==> src/rtl/pipe_hazard_ctrl_if.sv <==
// Pipeline-side signals of the hazard controller: decoded ID/EX/MEM info in, stage controls out.
interface pipe_hazard_ctrl_if #(
  parameter int unsigned CntWidth = 16
);
  logic [4:0]          rs1_ID;
  logic [4:0]          rs2_ID;
  logic                rs1_used_ID;
  logic                rs2_used_ID;
  logic [4:0]          rd_EX;
  logic                RegWEn_EX;
  logic                load_EX;
  logic                PCSel_EX;
  logic                dmem_req_MEM;
  logic                dmem_ack_i;
  logic                pc_en_o;
  logic                ifid_en_o;
  logic                ifid_flush_o;
  logic                idex_en_o;
  logic                idex_flush_o;
  logic                exmem_en_o;
  logic [CntWidth-1:0] stall_cnt_o;
  logic [CntWidth-1:0] flush_cnt_o;
  logic                mem_timeout_o;

  modport master (
    output rs1_ID, rs2_ID, rs1_used_ID, rs2_used_ID, rd_EX, RegWEn_EX, load_EX, PCSel_EX,
    output dmem_req_MEM, dmem_ack_i,
    input  pc_en_o, ifid_en_o, ifid_flush_o, idex_en_o, idex_flush_o, exmem_en_o,
    input  stall_cnt_o, flush_cnt_o, mem_timeout_o
  );

  modport slave (
    input  rs1_ID, rs2_ID, rs1_used_ID, rs2_used_ID, rd_EX, RegWEn_EX, load_EX, PCSel_EX,
    input  dmem_req_MEM, dmem_ack_i,
    output pc_en_o, ifid_en_o, ifid_flush_o, idex_en_o, idex_flush_o, exmem_en_o,
    output stall_cnt_o, flush_cnt_o, mem_timeout_o
  );
endinterface

==> src/rtl/pipe_hazard_ctrl.sv <==
// Five-stage pipeline hazard controller: load-use bubbles, redirect squashes, dmem wait freezes,
// plus saturating stall/flush counters and a sticky memory-timeout flag.
module pipe_hazard_ctrl #(
  parameter int unsigned FlushCycles = 1,
  parameter int unsigned MemTimeout  = 255,
  parameter int unsigned CntWidth    = 16
) (
  input  logic              clk_i,
  input  logic              rst_ni,
  pipe_hazard_ctrl_if.slave bus
);

  typedef enum logic [1:0] {StRun, StFlush, StMemWait} state_e;

  state_e              r_state_q, w_state_d;
  state_e              r_ret_q, w_ret_d;
  logic [2:0]          r_fcnt_q, w_fcnt_d;
  logic [15:0]         r_wait_q, w_wait_d;
  logic                r_to_q;
  logic [CntWidth-1:0] r_stall_q, r_flush_q;

  logic w_mem_wait, w_lu, w_redirect;
  logic w_pc_en, w_ifid_en, w_ifid_flush, w_idex_en, w_idex_flush, w_exmem_en;

  assign w_mem_wait = bus.dmem_req_MEM & ~bus.dmem_ack_i;
  assign w_lu = bus.load_EX & bus.RegWEn_EX & (bus.rd_EX != 5'd0) &
                ((bus.rs1_used_ID & (bus.rs1_ID == bus.rd_EX)) |
                 (bus.rs2_used_ID & (bus.rs2_ID == bus.rd_EX)));

  always_comb begin
    w_pc_en      = 1'b0;
    w_ifid_en    = 1'b0;
    w_ifid_flush = 1'b0;
    w_idex_en    = 1'b0;
    w_idex_flush = 1'b0;
    w_exmem_en   = 1'b0;
    w_redirect   = 1'b0;
    w_state_d    = r_state_q;
    w_ret_d      = r_ret_q;
    w_fcnt_d     = r_fcnt_q;
    w_wait_d     = r_wait_q;
    unique case (r_state_q)
      StRun: begin
        if (w_mem_wait) begin
          w_state_d = StMemWait;
          w_ret_d   = StRun;
          w_wait_d  = 16'd1;
        end else begin
          {w_pc_en, w_ifid_en, w_idex_en, w_exmem_en} = 4'b1111;
          if (bus.PCSel_EX) begin
            w_ifid_flush = 1'b1;
            w_idex_flush = 1'b1;
            w_redirect   = 1'b1;
            if (FlushCycles != 0) begin
              w_state_d = StFlush;
              w_fcnt_d  = 3'(FlushCycles);
            end
          end else if (w_lu) begin
            // Hold PC and IF/ID, inject a bubble into ID/EX while the load moves on.
            w_pc_en      = 1'b0;
            w_ifid_en    = 1'b0;
            w_idex_flush = 1'b1;
          end
        end
      end
      StFlush: begin
        if (w_mem_wait) begin
          w_state_d = StMemWait;
          w_ret_d   = StFlush;
          w_wait_d  = 16'd1;
        end else begin
          {w_pc_en, w_ifid_en, w_idex_en, w_exmem_en} = 4'b1111;
          w_ifid_flush = 1'b1;
          w_fcnt_d     = r_fcnt_q - 3'd1;
          if (r_fcnt_q == 3'd1) w_state_d = StRun;
        end
      end
      StMemWait: begin
        if (w_mem_wait) begin
          if (r_wait_q < 16'(MemTimeout)) w_wait_d = r_wait_q + 16'd1;
        end else begin
          // Ack, or the request dropping, both count as completion.
          {w_pc_en, w_ifid_en, w_idex_en, w_exmem_en} = 4'b1111;
          w_state_d = r_ret_q;
          w_wait_d  = 16'd0;
        end
      end
      default: w_state_d = StRun;
    endcase
    if (!rst_ni) begin
      {w_pc_en, w_ifid_en, w_ifid_flush, w_idex_en, w_idex_flush, w_exmem_en} = 6'b0;
      w_redirect = 1'b0;
    end
  end

  always_ff @(posedge clk_i) begin
    if (!rst_ni) begin
      r_state_q <= StRun;
      r_ret_q   <= StRun;
      r_fcnt_q  <= 3'd0;
      r_wait_q  <= 16'd0;
      r_to_q    <= 1'b0;
      r_stall_q <= '0;
      r_flush_q <= '0;
    end else begin
      r_state_q <= w_state_d;
      r_ret_q   <= w_ret_d;
      r_fcnt_q  <= w_fcnt_d;
      r_wait_q  <= w_wait_d;
      r_to_q    <= r_to_q | (w_wait_d == 16'(MemTimeout));
      if (!w_pc_en && (r_stall_q != {CntWidth{1'b1}})) r_stall_q <= r_stall_q + 1'b1;
      if (w_redirect && (r_flush_q != {CntWidth{1'b1}})) r_flush_q <= r_flush_q + 1'b1;
    end
  end

  assign bus.pc_en_o       = w_pc_en;
  assign bus.ifid_en_o     = w_ifid_en;
  assign bus.ifid_flush_o  = w_ifid_flush;
  assign bus.idex_en_o     = w_idex_en;
  assign bus.idex_flush_o  = w_idex_flush;
  assign bus.exmem_en_o    = w_exmem_en;
  assign bus.stall_cnt_o   = r_stall_q;
  assign bus.flush_cnt_o   = r_flush_q;
  assign bus.mem_timeout_o = r_to_q;

endmodule

==> src/flat_wrapper.sv <==
// flat-port wrapper written by rule: the top's interface ports become plain ports
module pipe_hazard_ctrl_flat 
#(
  parameter int unsigned FlushCycles = 1,
  parameter int unsigned MemTimeout  = 255,
  parameter int unsigned CntWidth    = 16
)
  (clk_i, rst_ni, bus_rs1_ID, bus_rs2_ID, bus_rs1_used_ID, bus_rs2_used_ID, bus_rd_EX, bus_RegWEn_EX, bus_load_EX, bus_PCSel_EX, bus_dmem_req_MEM, bus_dmem_ack_i, bus_pc_en_o, bus_ifid_en_o, bus_ifid_flush_o, bus_idex_en_o, bus_idex_flush_o, bus_exmem_en_o, bus_stall_cnt_o, bus_flush_cnt_o, bus_mem_timeout_o);
  pipe_hazard_ctrl_if #(.CntWidth(CntWidth)) bus_i ();
  input  logic clk_i;
  input  logic rst_ni;
  input wire logic [$bits(bus_i.rs1_ID)-1:0] bus_rs1_ID;
  input wire logic [$bits(bus_i.rs2_ID)-1:0] bus_rs2_ID;
  input wire logic [$bits(bus_i.rs1_used_ID)-1:0] bus_rs1_used_ID;
  input wire logic [$bits(bus_i.rs2_used_ID)-1:0] bus_rs2_used_ID;
  input wire logic [$bits(bus_i.rd_EX)-1:0] bus_rd_EX;
  input wire logic [$bits(bus_i.RegWEn_EX)-1:0] bus_RegWEn_EX;
  input wire logic [$bits(bus_i.load_EX)-1:0] bus_load_EX;
  input wire logic [$bits(bus_i.PCSel_EX)-1:0] bus_PCSel_EX;
  input wire logic [$bits(bus_i.dmem_req_MEM)-1:0] bus_dmem_req_MEM;
  input wire logic [$bits(bus_i.dmem_ack_i)-1:0] bus_dmem_ack_i;
  output wire logic [$bits(bus_i.pc_en_o)-1:0] bus_pc_en_o;
  output wire logic [$bits(bus_i.ifid_en_o)-1:0] bus_ifid_en_o;
  output wire logic [$bits(bus_i.ifid_flush_o)-1:0] bus_ifid_flush_o;
  output wire logic [$bits(bus_i.idex_en_o)-1:0] bus_idex_en_o;
  output wire logic [$bits(bus_i.idex_flush_o)-1:0] bus_idex_flush_o;
  output wire logic [$bits(bus_i.exmem_en_o)-1:0] bus_exmem_en_o;
  output wire logic [$bits(bus_i.stall_cnt_o)-1:0] bus_stall_cnt_o;
  output wire logic [$bits(bus_i.flush_cnt_o)-1:0] bus_flush_cnt_o;
  output wire logic [$bits(bus_i.mem_timeout_o)-1:0] bus_mem_timeout_o;
  assign bus_i.rs1_ID = bus_rs1_ID;
  assign bus_i.rs2_ID = bus_rs2_ID;
  assign bus_i.rs1_used_ID = bus_rs1_used_ID;
  assign bus_i.rs2_used_ID = bus_rs2_used_ID;
  assign bus_i.rd_EX = bus_rd_EX;
  assign bus_i.RegWEn_EX = bus_RegWEn_EX;
  assign bus_i.load_EX = bus_load_EX;
  assign bus_i.PCSel_EX = bus_PCSel_EX;
  assign bus_i.dmem_req_MEM = bus_dmem_req_MEM;
  assign bus_i.dmem_ack_i = bus_dmem_ack_i;
  assign bus_pc_en_o = bus_i.pc_en_o;
  assign bus_ifid_en_o = bus_i.ifid_en_o;
  assign bus_ifid_flush_o = bus_i.ifid_flush_o;
  assign bus_idex_en_o = bus_i.idex_en_o;
  assign bus_idex_flush_o = bus_i.idex_flush_o;
  assign bus_exmem_en_o = bus_i.exmem_en_o;
  assign bus_stall_cnt_o = bus_i.stall_cnt_o;
  assign bus_flush_cnt_o = bus_i.flush_cnt_o;
  assign bus_mem_timeout_o = bus_i.mem_timeout_o;
  pipe_hazard_ctrl #(.FlushCycles(FlushCycles), .MemTimeout(MemTimeout), .CntWidth(CntWidth)) u_core (.clk_i(clk_i), .rst_ni(rst_ni), .bus(bus_i));
endmodule
==> config.mk <==
export PLATFORM = ihp-sg13g2
export DESIGN_NAME = pipe_hazard_ctrl_flat
export DESIGN_NICKNAME = d
export VERILOG_FILES = /design/src/rtl/pipe_hazard_ctrl_if.sv /design/src/rtl/pipe_hazard_ctrl.sv /design/src/flat_wrapper.sv
export SDC_FILE = /design/constraint.sdc
export NUM_CORES = 1
export LEC_CHECK = 0
export ABC_CLOCK_PERIOD_IN_PS = 2000
export BUFFER_PORTS_ARGS = -buffer_cell sg13g2_buf_4
export CAP_MARGIN = 15
export CORE_UTILIZATION = 25
export DETAILED_ROUTE_END_ITERATION = 6
export SETUP_SLACK_MARGIN = 0.15
export SYNTH_ARGS = -nofsm -noshare
export SYNTH_HDL_FRONTEND = slang
export SYNTH_SLANG_ARGS = --single-unit
==> constraint.sdc <==
create_clock -name clk_i -period 2 [get_ports clk_i]
set_clock_uncertainty 0.1 [all_clocks]
set_input_delay 0.4 -clock clk_i [delete_from_list [all_inputs] [get_ports clk_i]]
set_output_delay 0.4 -clock clk_i [all_outputs]
set_load 0.02 [all_outputs]
# Yosys cells after proc, flatten, opt, wreduce, memory -nomap -nowiden

Cells that the tools add are included.

Multiply operators: 0
Reduce and logical (&&, ||, !) cells: 12
Equal/unequal tests: 16
Bitwise gates (word level): 9
Add/subtract/negate cells: 4
Shift operators: 0
Magnitude comparators: 1
Multiplexer cells: 36
Divide/modulo/power cells: 0

Operators with widths:

| cell                                                                     | count |
|---|---|
| 16-bit by 1-bit adder with 16-bit output (second input constant)         | 3 |
| 16-bit two-way mux                                                       | 3 |
| 16-bit inequality test (second input constant)                           | 2 |
| 16-bit one-hot mux with 2 select lines                                   | 1 |
| 1-bit two-way mux                                                        | 17 |
| 16-bit by 8-bit == test with 1-bit output (second input constant)        | 1 |
| 16-bit by 8-bit < comparator with 1-bit output (second input constant)   | 1 |
| 2-bit two-way mux                                                        | 7 |
| 5-bit == test                                                            | 2 |
| 3-bit two-way mux                                                        | 3 |
| 2-bit inequality test (second input constant)                            | 4 |
| 1-bit AND                                                                | 6 |
| 2-bit one-hot mux with 3 select lines                                    | 1 |
| 3-bit one-hot mux with 2 select lines                                    | 1 |
| 3-bit AND reduction                                                      | 2 |
| 5-bit nonzero test                                                       | 1 |
| 2-bit by 1-bit inequality test with 1-bit output (second input constant) | 2 |
| 1-bit one-hot mux with 2 select lines                                    | 2 |
| 2-bit one-hot mux with 2 select lines                                    | 1 |
| 4-bit AND reduction                                                      | 1 |
| 2-bit OR reduction                                                       | 2 |
| 3-bit by 1-bit == test with 1-bit output (second input constant)         | 1 |
| 3-bit by 1-bit inequality test with 1-bit output (second input constant) | 1 |
| 3-bit by 2-bit inequality test with 1-bit output (second input constant) | 1 |
| 10 further kinds                                                         | 12 |

Register bits: 56
Output and inout port bits: 39
Latch bits: 0
Memories kept: 0
ROM bits: 0
Bits in writable memories: 0

# Depth between registers and ports, before layout

Gate-level depths: netlist of run 1.

Depth in word-level cells: 11
Gate-level depth with buffers: 10

# Worst setup path after synthesis of run 1

OpenSTA, ideal clock, no wires.

Path type: input to output
Start point: in bus_rd_EX[1]
End point: out bus_pc_en_o
Stages on the path: 7
Data required time: 1500 ps
Buffers on the path: 1
Path slack: 210 ps
Arrival: 1290 ps
Cell sequence: xor2_1 -> nor4_1 -> a22oi_1 -> nor3_1 -> nand2b_1 -> inv_1 -> buf_1

Word-level cells in the longest chain between the ends: 9
Elaborated cells on any way between the ends: 13
Those cells by class: eq/ne: 2; mux: 5; bitwise: 5; reduce/logical: 1

RTL lines:

| element                                 | line                                           | RTL |
|---|---|---|
| start, declared                         | flat_wrapper.sv:16                             | `input wire logic [$bits(bus_i.rd_EX)-1:0] bus_rd_EX;` |
| 5-bit == test, on equally long branches | pipe_hazard_ctrl.sv:27, pipe_hazard_ctrl.sv:28 |  |
| 1-bit AND, on equally long branches     | pipe_hazard_ctrl.sv:27, pipe_hazard_ctrl.sv:28 |  |
| 1-bit OR                                | pipe_hazard_ctrl.sv:27                         | `((bus.rs1_used_ID & (bus.rs1_ID == bus.rd_EX)) \|` |
| 1-bit AND *                             | pipe_hazard_ctrl.sv:26                         | `assign w_lu = bus.load_EX & bus.RegWEn_EX & (bus.rd_EX != 5'd0) &` |
| 1-bit two-way mux * (3 in a row)        | -                                              |  |
| 1-bit one-hot mux with 2 select lines * | -                                              |  |
| 1-bit two-way mux *                     | -                                              |  |
| end, declared                           | flat_wrapper.sv:22                             | `output wire logic [$bits(bus_i.pc_en_o)-1:0] bus_pc_en_o;` |

Every way passes the cells marked *; elsewhere a longest branch is shown, timed or not.

# Final worst setup path of run 1

Start point: in bus_rd_EX[1]
End point: out bus_idex_flush_o

Word-level cells in the longest chain between the ends: 9
Elaborated cells on any way between the ends: 13
Those cells by class: eq/ne: 2; mux: 5; bitwise: 5; reduce/logical: 1

RTL lines:

| element                                 | line                                           | RTL |
|---|---|---|
| 5-bit == test, on equally long branches | pipe_hazard_ctrl.sv:27, pipe_hazard_ctrl.sv:28 |  |
| 1-bit AND, on equally long branches     | pipe_hazard_ctrl.sv:27, pipe_hazard_ctrl.sv:28 |  |
| 1-bit OR                                | pipe_hazard_ctrl.sv:27                         |  |
| 1-bit AND *                             | pipe_hazard_ctrl.sv:26                         |  |
| 1-bit two-way mux *                     | pipe_hazard_ctrl.sv:58                         | `end else if (w_lu) begin` |
| 1-bit two-way mux *                     | pipe_hazard_ctrl.sv:50                         | `if (bus.PCSel_EX) begin` |
| 1-bit two-way mux *                     | pipe_hazard_ctrl.sv:44                         | `if (w_mem_wait) begin` |
| 1-bit two-way mux *                     | pipe_hazard_ctrl.sv:42                         | `unique case (r_state_q)` |
| 1-bit two-way mux *                     | pipe_hazard_ctrl.sv:90                         | `if (!rst_ni) begin` |
| end, declared                           | flat_wrapper.sv:26                             | `output wire logic [$bits(bus_i.idex_flush_o)-1:0] bus_idex_flush_o;` |

Marked as above.

==> results.md, run 1 <==
* DP HPWL at 8980 microns
* Final number of max-transition violations at 0
* Commonest cells after routing, fill and taps aside: buf_4, dfrbpq_1, tiehi
* Skew-Pair Late Insertion Delay at 0.18 ns
* Synth Flop Type: dfrbpq_1
* Fin cells at 510
* Worst-margin pin slew at 0.317 ns
* CTS Hold Bufs at 0
* Avg Vias per Cell at 5.68
* Core ar. at 23000 sq um
* Die area at 35300 sq um
* Final nets at 535
* Largest net degree at the start of global routing at 9
* Die span in x at 188 microns
* Leakage at 1010 nW
* Fmax at 560 MHz
* Syn Std Cell Area at 5840 sq um
* Cell Area, Placed at 7110 sq um
* Initial drt markers at 194
* Synth top area share at 46.1%
* Residual DRC at 0
* H-tree depth at 3
* Area grow syn2layout at 26.8%
* Clock root buffer: buf_8
* Final hold violations at 0
* Hold Crit Class: reg -> reg
* Gr ovfl total at 0
* Worst-path clk slew at 0.03 ns
* Max_cap viols at 0
* Total negative slack at 0 ns
* Cell taking the most area after synthesis: dfrbpq_1
* Area contributors post-synth: dfrbpq_1, nor2_1, o21ai_1
* Final setup viols at 0
* Global-route wire length before repair at 18300 microns
* Post-synthesis sequential area ratio at 46.1%
* Power Internal at 1.92 mW
* Place WS at 0.163 ns
* Design Area, Final at 7410 sq um
* Top-level port count at 63
* GRT Util Overall at 4.37%
* Post-Route Utilization at 32.2%
* Routed wire length at 11200 microns
* Sw frac at 16.2%
* Fin Hold WS at 0.181 ns
* Yosys reg bits at 55
* Row cnt at 40
* Placed instance count at 494
* # Taps at 0
* Clock share of power at 26.0%
* Max clock buf depth at 2
* Comb power frac at 7.6%
* CTS tree: done
* Via count at 2897
* Initial antenna violation count at 0
* Wire per inst at 22.0 microns
* Critical Path RT at 1.50 ns
* Mean post-synth cell area at 15.6 sq um
* Initial Utilization at 25.4%
* ANT nets after route at 0
* Clock Sinks at 55
* Vias in the first global route at 2925
* Sequential share of power at 66.4%
* P_sw at 0.370 mW
* Commonest non-fill, non-tap cell in the layout: buf_4
* Slew headroom at 87.4%
* Crit path DAT at 1.29 ns
* Total CTS buffers at 9
* Worst setup EP type: primary output
* Cells after Synth at 375
* Yosys warns at 1
* RSZ-0062 raised after global routing: false
* CP Class: in -> out
* Post-route minimum period at 1.79 ns
* VDD IR max at 4600 uV
* Period utilization at 89.3%
* Routability cong. at 0.491
* Max-fanout violation count at 0
* Synth unique cells at 38
* Fillers at 1519
* DIE HEIGHT at 188 microns
* CP max FO at 3
* I/O Buffers at 62
* PwrDens at 309 nW/um^2
* Status: finished clean
* DRT Pass-1 Iters at 4
* # diodes at 0
* Share of cells above drive strength 1 at 18.6%
* Overall power at 2.29 mW
* Setup crit start kind: input port
* Final worst slack at 0.215 ns
-- layout make-up --
class,instances,area [sq um],area share (%)
Multi-Input combinational cell,275,2850,38.4
Sequential cell,55,2690,36.4
Timing Repair Buffer,89,1100,14.9
Tie cell,55,399,5.39
Clock buffer,9,212,2.87
Inverter,26,145,1.96
Clock inverter,1,5.44,0.0735
-- final timing paths --
kind / startpoint / to / slack (ns) / cells past startpoint
worst min register to register: u_core.r_wait_q[13]$_SDFF_PN0_ / u_core.r_wait_q[13]$_SDFF_PN0_ / 0.18 / 1
worst min-delay path: u_core.r_wait_q[13]$_SDFF_PN0_ / u_core.r_wait_q[13]$_SDFF_PN0_ / 0.18 / 1
worst max register to register: u_core.r_wait_q[14]$_SDFF_PN0_ / u_core.bus.mem_timeout_o$_SDFF_PN0_ / 0.33 / 7
worst max-delay path: bus_rd_EX[1] / bus_idex_flush_o / 0.21 / 7
-- state kept, by name, indices dropped and copies added, names as in the netlist --
signal and count:
u_core.bus.flush_cnt_o 16, u_core.bus.stall_cnt_o 16, u_core.r_wait_q 16, u_core.r_fcnt_q 3, u_core.r_state_q 2, u_core.bus.mem_timeout_o 1, u_core.r_ret_q 1
-- kinds of logic (layout without fill, tap and decap cells) --
logic type	count (synthesis)	in the layout	share of synthesized area, %
AOI/OAI and AO/OA	60	60	9.84
xor gates and xnor gates	22	22	5.47
buffers and inverters	44	125	5.53
DFF	55	55	46.1
muxes	5	5	1.55
other	1	55	0.124
and+or+nand+nor	188	188	31.4
-- power by group through the flow --
stage	clock [mW]	sequential (mW)	combinational, mW
2_1_floorplan	0	1.53	0.0971
3_3_place_gp	0	1.53	0.163
3_5_place_dp	0	1.53	0.167
4_1_cts	0.618	1.52	0.168
5_1_grt	0.656	1.52	0.193
6_report	0.594	1.52	0.175
-- what timing repair did --
item,4_1_cts,5_1_grt
resized for setup,0,4
endpoints found under the setup margin,0,6
setup buffers,0,6
-- metal layers --
| metal | wire, microns | vias to the layer above | GRT usage (%) |
|---|---|---|---|
| Metal1 | - | 1566 | - |
| Metal2 | 6380 | 1274 | 11.3 |
| Metal4 | 240 | 0 | 0.0628 |
| Metal3 | 4620 | 57 | 6.67 |
| Metal5 | 0 | - | 0 |
-- worst max-delay path: stages --
cell     delay (ns)
buf_4          0.06
xor2_1         0.11
nor4_2         0.15
a22oi_1        0.17
o21ai_1        0.12
and4_1         0.16
buf_4          0.11
-- cell usage after synthesis, drive strengths merged (4+ instances only) --
library cell,number
and2,24
and4,5
nor4,14
or4,4
nand3,21
buf,18
mux2,5
xnor2,10
a22oi,5
o21ai,29
inv,26
nand2b,7
nor3,15
nand4,16
nor2,41
a21oi,21
or3,8
nand2,23
dfrbpq,55
nor2b,4
xor2,12
Note: power is estimated with default switching activity, not from simulation.
==> inputs of run 2 (changes only) <==
--- a/config.mk
+++ b/config.mk
@@ -8,8 +8,9 @@
 export ABC_CLOCK_PERIOD_IN_PS = 2000
 export BUFFER_PORTS_ARGS = -buffer_cell sg13g2_buf_4
 export CAP_MARGIN = 15
-export CORE_UTILIZATION = 25
+export CORE_UTILIZATION = 57
 export DETAILED_ROUTE_END_ITERATION = 6
+export PLACE_DENSITY = 0.82
 export SETUP_SLACK_MARGIN = 0.15
 export SYNTH_ARGS = -nofsm -noshare
 export SYNTH_HDL_FRONTEND = slang
==> run 2 against run 1 <==
  * Worst hold slack gained 0.0073 ns
  * Power shrank 9.0%
  * Register-to-register slack is essentially flat
  * Non-clock buffer count shrank 2
  * Final cell count shrank 0.39%
  * Setup slack lost 0.014 ns
  * Routed wire length shrank 0.21%
  * Highest routed layer unchanged
==> results.md, run 2 (synthesis results as in run 1) <==
* Share of cells above drive strength 1 at 17.9% (-0.71 points)
* Commonest cells after routing, fill and taps aside: buf_4, dfrbpq_1, tiehi
* Design Area, Final at 7300 sq um (-1.5%)
* Cell Area, Placed at 7090 sq um (-0.28%)
* Status: finished clean
* Period utilization at 89.9% (+0.68 points)
* ANT nets after route at 0 (unchanged)
* Gr ovfl total at 0 (unchanged)
* Total CTS buffers at 9 (unchanged)
* Initial drt markers at 174 (-10%)
* Die area at 18600 sq um (-47%)
* Global-route wire length before repair at 17900 microns (-1.9%)
* Hold Crit Class: reg -> reg
* Post-Route Utilization at 73.6% (+41 points)
* Worst Setup SP: bus_rd_EX[1]
* Worst Setup EP: bus_idex_flush_o
* Largest net degree at the start of global routing at 9 (unchanged)
* Final setup viols at 0 (unchanged)
* Worst reg2reg path depth at 7 (unchanged)
* Clock Sinks at 55 (unchanged)
* Routability cong. at 0.467 (-4.9%)
* Sequential share of power at 72.6% (+6.2 points)
* Fin cells at 508 (-0.39%)
* Avg Vias per Cell at 5.91 (+4.1%)
* Critical Path RT at 1.50 ns (about the same)
* Sw frac at 16.2% (+0.046 points)
* Slew headroom at 83.9% (-3.5 points)
* GRT Util Overall at 8.39% (+4.0 points)
* DRT Pass-1 Iters at 4 (unchanged)
* H-tree depth at 3 (unchanged)
* Max-fanout violation count at 0 (unchanged)
* Via count at 3004 (+3.7%)
* CP Class: in -> out
* Skew-Pair Late Insertion Delay at 0.23 ns (+0.05 ns)
* CTS tree: done
* Placed instance count at 492 (-0.40%)
* Row cnt at 26 (-35%)
* Clock root buffer: buf_4
* Area grow syn2layout at 24.9%
* Post-route minimum period at 1.80 ns (+0.0137 ns)
* Die span in x at 136 microns (-27%)
* DP HPWL at 8860 microns (-1.4%)
* # Taps at 0 (unchanged)
* Final nets at 533 (-0.37%)
* Routed wire length at 11200 microns (-0.21%)
* Reg-to-Reg End: u_core.bus.stall_cnt_o[3]$_SDFFE_PN0P_
* Total negative slack at 0 ns (unchanged)
* Worst-margin pin slew at 0.405 ns (+0.0881 ns)
* I/O Buffers at 62 (unchanged)
* Core ar. at 9910 sq um (-57%)
* Comb power frac at 8.4% (+0.8 points)
* Final hold violations at 0 (unchanged)
* DIE HEIGHT at 136 microns (-27%)
* PwrDens at 285 nW/um^2 (-7.6%)
* Power Internal at 1.74 mW (-9.0%)
* Setup crit start kind: input port
* Top-level port count at 63 (unchanged)
* Clock share of power at 19.0% (-7.0 points)
* Vias in the first global route at 2887 (-1.3%)
* Fmax at 556 MHz (-0.76%)
* Initial antenna violation count at 0 (unchanged)
* HP Start: u_core.r_wait_q[15]$_SDFF_PN0_
* VDD IR max at 3100 uV (-33%)
* Worst-path clk slew at 0.05 ns (+0.02 ns)
* Crit path DAT at 1.30 ns (about the same)
* # diodes at 0 (unchanged)
* Max_cap viols at 0 (unchanged)
* Residual DRC at 0 (unchanged)
* P_sw at 0.338 mW (-8.8%)
* R2r setup slk at 0.32 ns (about the same)
* Worst r2r src: u_core.bus.stall_cnt_o[1]$_SDFFE_PN0P_
* RSZ-0062 raised after global routing: true
* Leakage at 203 nW (-80%)
* Wire per inst at 22.1 microns (+0.18%)
* Max clock buf depth at 2 (unchanged)
* CP max FO at 3 (unchanged)
* Worst setup EP type: primary output
* Initial Utilization at 59.0% (+34 points)
* Final number of max-transition violations at 0 (unchanged)
* Commonest non-fill, non-tap cell in the layout: buf_4
==> run 2: layout make-up <==
class	count	area (sq um)
clock buffers	9	131
clock inverters	1	5.44
repair buffers	87	1080
multi-input cells	275	2840
fillers	457	2610
tie cells	55	399
flip-flops and latches	55	2690
inverters	26	143
==> run 2: routing by layer <==
metal   track usage [%]  wire length, microns
Metal4                0                   575
Metal2             23.7                  6290
Metal5                0                     0
Metal3             11.4                  4350
==> run 2: timing repair <==
action,4_1_cts,5_1_grt
setup endpoints to repair,0,5
setup buffers,0,6
hold buffers,0,0
gates resized for setup,0,4
endpoints found under the hold margin,0,0
==> run 2: power groups by stage <==
stage	registers, mW	logic, mW	clock network (mW)
after global routing	1.51	0.191	0.445
final	1.51	0.174	0.395
after floorplan	1.53	0.0971	0
after CTS	1.51	0.165	0.414
after global placement	1.53	0.161	0
after detailed placement	1.53	0.164	0
==> run 2: how the worst min path moves through the flow <==
stage | end | slack [ns] | cells past startpoint
5_1_grt | u_core.r_wait_q[11]$_SDFF_PN0_ | 0.20 | 1
3_5_place_dp | u_core.r_wait_q[15]$_SDFF_PN0_ | 0.18 | 1
2_1_floorplan | u_core.r_wait_q[13]$_SDFF_PN0_ | 0.16 | 1
4_1_cts | u_core.r_wait_q[15]$_SDFF_PN0_ | 0.19 | 1
6_report | u_core.r_wait_q[15]$_SDFF_PN0_ | 0.19 | 1
3_3_place_gp | u_core.r_wait_q[14]$_SDFF_PN0_ | 0.18 | 1
==> run 2: worst max-delay path, cell delays in order <==
cell and delay [ns]:
buf_4 0.07, xor2_1 0.10, nor4_1 0.16, a22oi_1 0.17, o21ai_1 0.12, and4_1 0.18, buf_4 0.11
==> run 2: stage by stage <==
step / hold WS, ns / total power [mW] / setup WS (ns)
after floorplan: 0.164 / 1.63 / 0.210
after global placement: 0.175 / 1.69 / 0.193
after detailed placement: 0.175 / 1.70 / 0.135
after CTS: 0.191 / 2.09 / 0.169
after global routing: 0.203 / 2.15 / 0.0938
final: 0.188 / 2.08 / 0.201
==> inputs of run 3 (changes only) <==
--- a/config.mk
+++ b/config.mk
@@ -10,6 +10,7 @@
 export CAP_MARGIN = 15
 export CORE_UTILIZATION = 57
 export DETAILED_ROUTE_END_ITERATION = 6
+export GPL_TIMING_DRIVEN = 0
 export PLACE_DENSITY = 0.82
 export SETUP_SLACK_MARGIN = 0.15
 export SYNTH_ARGS = -nofsm -noshare
==> run 3 against run 2 <==
  * The flow now finishes with violations (negative setup slack)
  * Core utilization increased by 4.0 points
  * Clock-buffer cell count stayed put
  * Non-clock buffer count up 22
==> results.md, run 3 (synthesis results as in run 1) <==
* Final setup viols at 1 (+1)
* Worst-path clk slew at 0.05 ns (about the same)
* Max-fanout violation count at 0 (unchanged)
* Initial Utilization at 59.0% (unchanged)
* Failing checks: negative setup slack
* CP max FO at 2 (-1)
* Skew-Pair Late Insertion Delay at 0.23 ns (about the same)
* Fmax at 496 MHz (-11%)
* DRT Pass-1 Iters at 4 (unchanged)
* Area grow syn2layout at 31.7%
* Max clock buf depth at 2 (unchanged)
* I/O Buffers at 62 (unchanged)
* Routed wire length at 12000 microns (+6.7%)
* PwrDens at 276 nW/um^2 (-3.3%)
* Worst setup EP type: primary output
* Fin cells at 530 (+4.3%)
* H-tree depth at 3 (unchanged)
* Routability cong. at 0.465 (-0.49%)
* Row cnt at 26 (unchanged)
* Initial antenna violation count at 0 (unchanged)
* Vias in the first global route at 3119 (+8.0%)
* DIE HEIGHT at 136 microns (unchanged)
* Clock root buffer: buf_4
* Final number of max-transition violations at 0 (unchanged)
* ANT nets after route at 0 (unchanged)
* Commonest non-fill, non-tap cell in the layout: buf_4
* Worst reg2reg path depth at 9 (+2)
* Worst r2r src: u_core.r_state_q[0]$_SDFFE_PN0P_
* Avg Vias per Cell at 5.79 (-2.1%)
* Hold Crit Class: reg -> reg
* Max_cap viols at 0 (unchanged)
* Residual DRC at 0 (unchanged)
* Global-route wire length before repair at 19100 microns (+6.9%)
* Period utilization at 101% (+11 points)
* CTS Hold Bufs at 0 (unchanged)
* Leakage at 185 nW (-8.8%)
* Gr ovfl total at 0 (unchanged)
* # Taps at 0 (unchanged)
* Share of cells above drive strength 1 at 20.8% (+2.8 points)
* CP Class: in -> out
* Commonest cells after routing, fill and taps aside: buf_4, dfrbpq_1, tiehi
* Top-level port count at 63 (unchanged)
* Final hold violations at 0 (unchanged)
* Total CTS buffers at 9 (unchanged)
* Placed instance count at 502 (+2.0%)
* Worst-margin pin slew at 0.282 ns (-0.123 ns)
* Post-route minimum period at 2.02 ns (+0.217 ns)
* Final worst slack at -0.0154 ns (-0.217 ns)
* Clock Sinks at 55 (unchanged)
* DP HPWL at 9230 microns (+4.1%)
* Fillers at 451 (-1.3%)
* # diodes at 0 (unchanged)
* Slew headroom at 88.8% (+4.9 points)
* Largest net degree at the start of global routing at 9 (unchanged)
* Wire per inst at 22.6 microns (+2.2%)
* Setup crit start kind: input port
* VDD IR max at 3060 uV (-1.3%)
* CTS tree: done
* Core ar. at 9910 sq um (unchanged)
* Status: finished with violations
* Via count at 3069 (+2.2%)
* HP Start: u_core.r_wait_q[14]$_SDFF_PN0_
* GRT Util Overall at 9.08% (+0.69 points)
* Critical Path RT at 1.50 ns (about the same)
* Hold path cells at 1 (unchanged)
* Crit path DAT at 1.52 ns (+0.22 ns)
* RSZ-0062 raised after global routing: true
* Fin Hold WS at 0.189 ns (+0.000337 ns)
* Worst Setup SP: bus_rd_EX[4]
* Die area at 18600 sq um (unchanged)
* Initial drt markers at 195 (+12%)
* Final nets at 555 (+4.1%)
* Die span in x at 136 microns (unchanged)
==> run 3: cell types whose count changed in the layout (fill, tap and decap cells not counted), moves of 2 or more <==
| cell | previous run | this run |
|---|---|---|
| nor2_2 | 0 | 2 |
| buf_1 | 24 | 30 |
| nor2_1 | 41 | 39 |
| buf_2 | 1 | 7 |
| buf_16 | 0 | 2 |
| buf_8 | 0 | 9 |
==> run 3: worst max-delay path, stage by stage <==
cell,delay (ns)
buf_16,0.06
xor2_1,0.11
nor4_2,0.18
a22oi_1,0.17
buf_1,0.11
buf_2,0.08
o21ai_1,0.11
and4_1,0.21
buf_8,0.09
==> run 3: final timing paths <==
check                                   endpoint  slack, ns
max                             bus_idex_flush_o      -0.02
min               u_core.r_wait_q[14]$_SDFF_PN0_       0.19
max reg2reg  u_core.bus.mem_timeout_o$_SDFF_PN0_       0.25
min reg2reg       u_core.r_wait_q[14]$_SDFF_PN0_       0.19
==> run 3: layer usage <==
layer / routed length [microns] / part of all wire (%) / up-vias / track usage [%]
Metal5: 3 / 0.025 / - / 0
Metal4: 534 / 4.5 / 2 / 0.560
Metal3: 4590 / 38 / 82 / 12.6
Metal2: 6840 / 57 / 1383 / 24.7
Metal1: - / - / 1602 / -
==> run 3: timing repair <==
item | 4_1_cts | 5_1_grt
gates resized for setup | 15 | 17
setup endpoints to repair | 4 | 14
gates cloned | 0 | 0
setup buffers | 11 | 7
pin swaps | 8 | 9
==> run 3: report_power, final <==
part	total, mW	internal [mW]	switching (mW)
Combinational	0.211	0.101	0.110
Sequential	1.51	1.50	0.0104
Clock	0.402	0.168	0.234
==> run 3: area by class of cell <==
cell class | instances | area [sq um] | area share, %
buffer | 18 | 205 | 2.66
multi-input combinational | 275 | 2850 | 37.0
inverter | 26 | 145 | 1.89
tie | 55 | 399 | 5.19
clock inverter | 1 | 5.44 | 0.0707
timing repair buffer | 91 | 1260 | 16.4
clock buffer | 9 | 131 | 1.70
sequential | 55 | 2690 | 35.0
==> run 3: metrics by stage <==
stage | setup TNS (ns) | power [mW] | setup slack, ns | area (sq um) | util [%]
after floorplan | 0 | 1.63 | 0.210 | 6230 | -
after global placement | -0.0713 | 1.70 | -0.0713 | 7130 | 72.0
after detailed placement | -0.662 | 1.71 | -0.296 | 7210 | 72.8
after CTS | 0 | 2.11 | 0.106 | 7520 | 76.0
after global routing | -0.0681 | 2.19 | -0.0681 | 7690 | 77.7
final | -0.0154 | 2.12 | -0.0154 | 7690 | 77.7
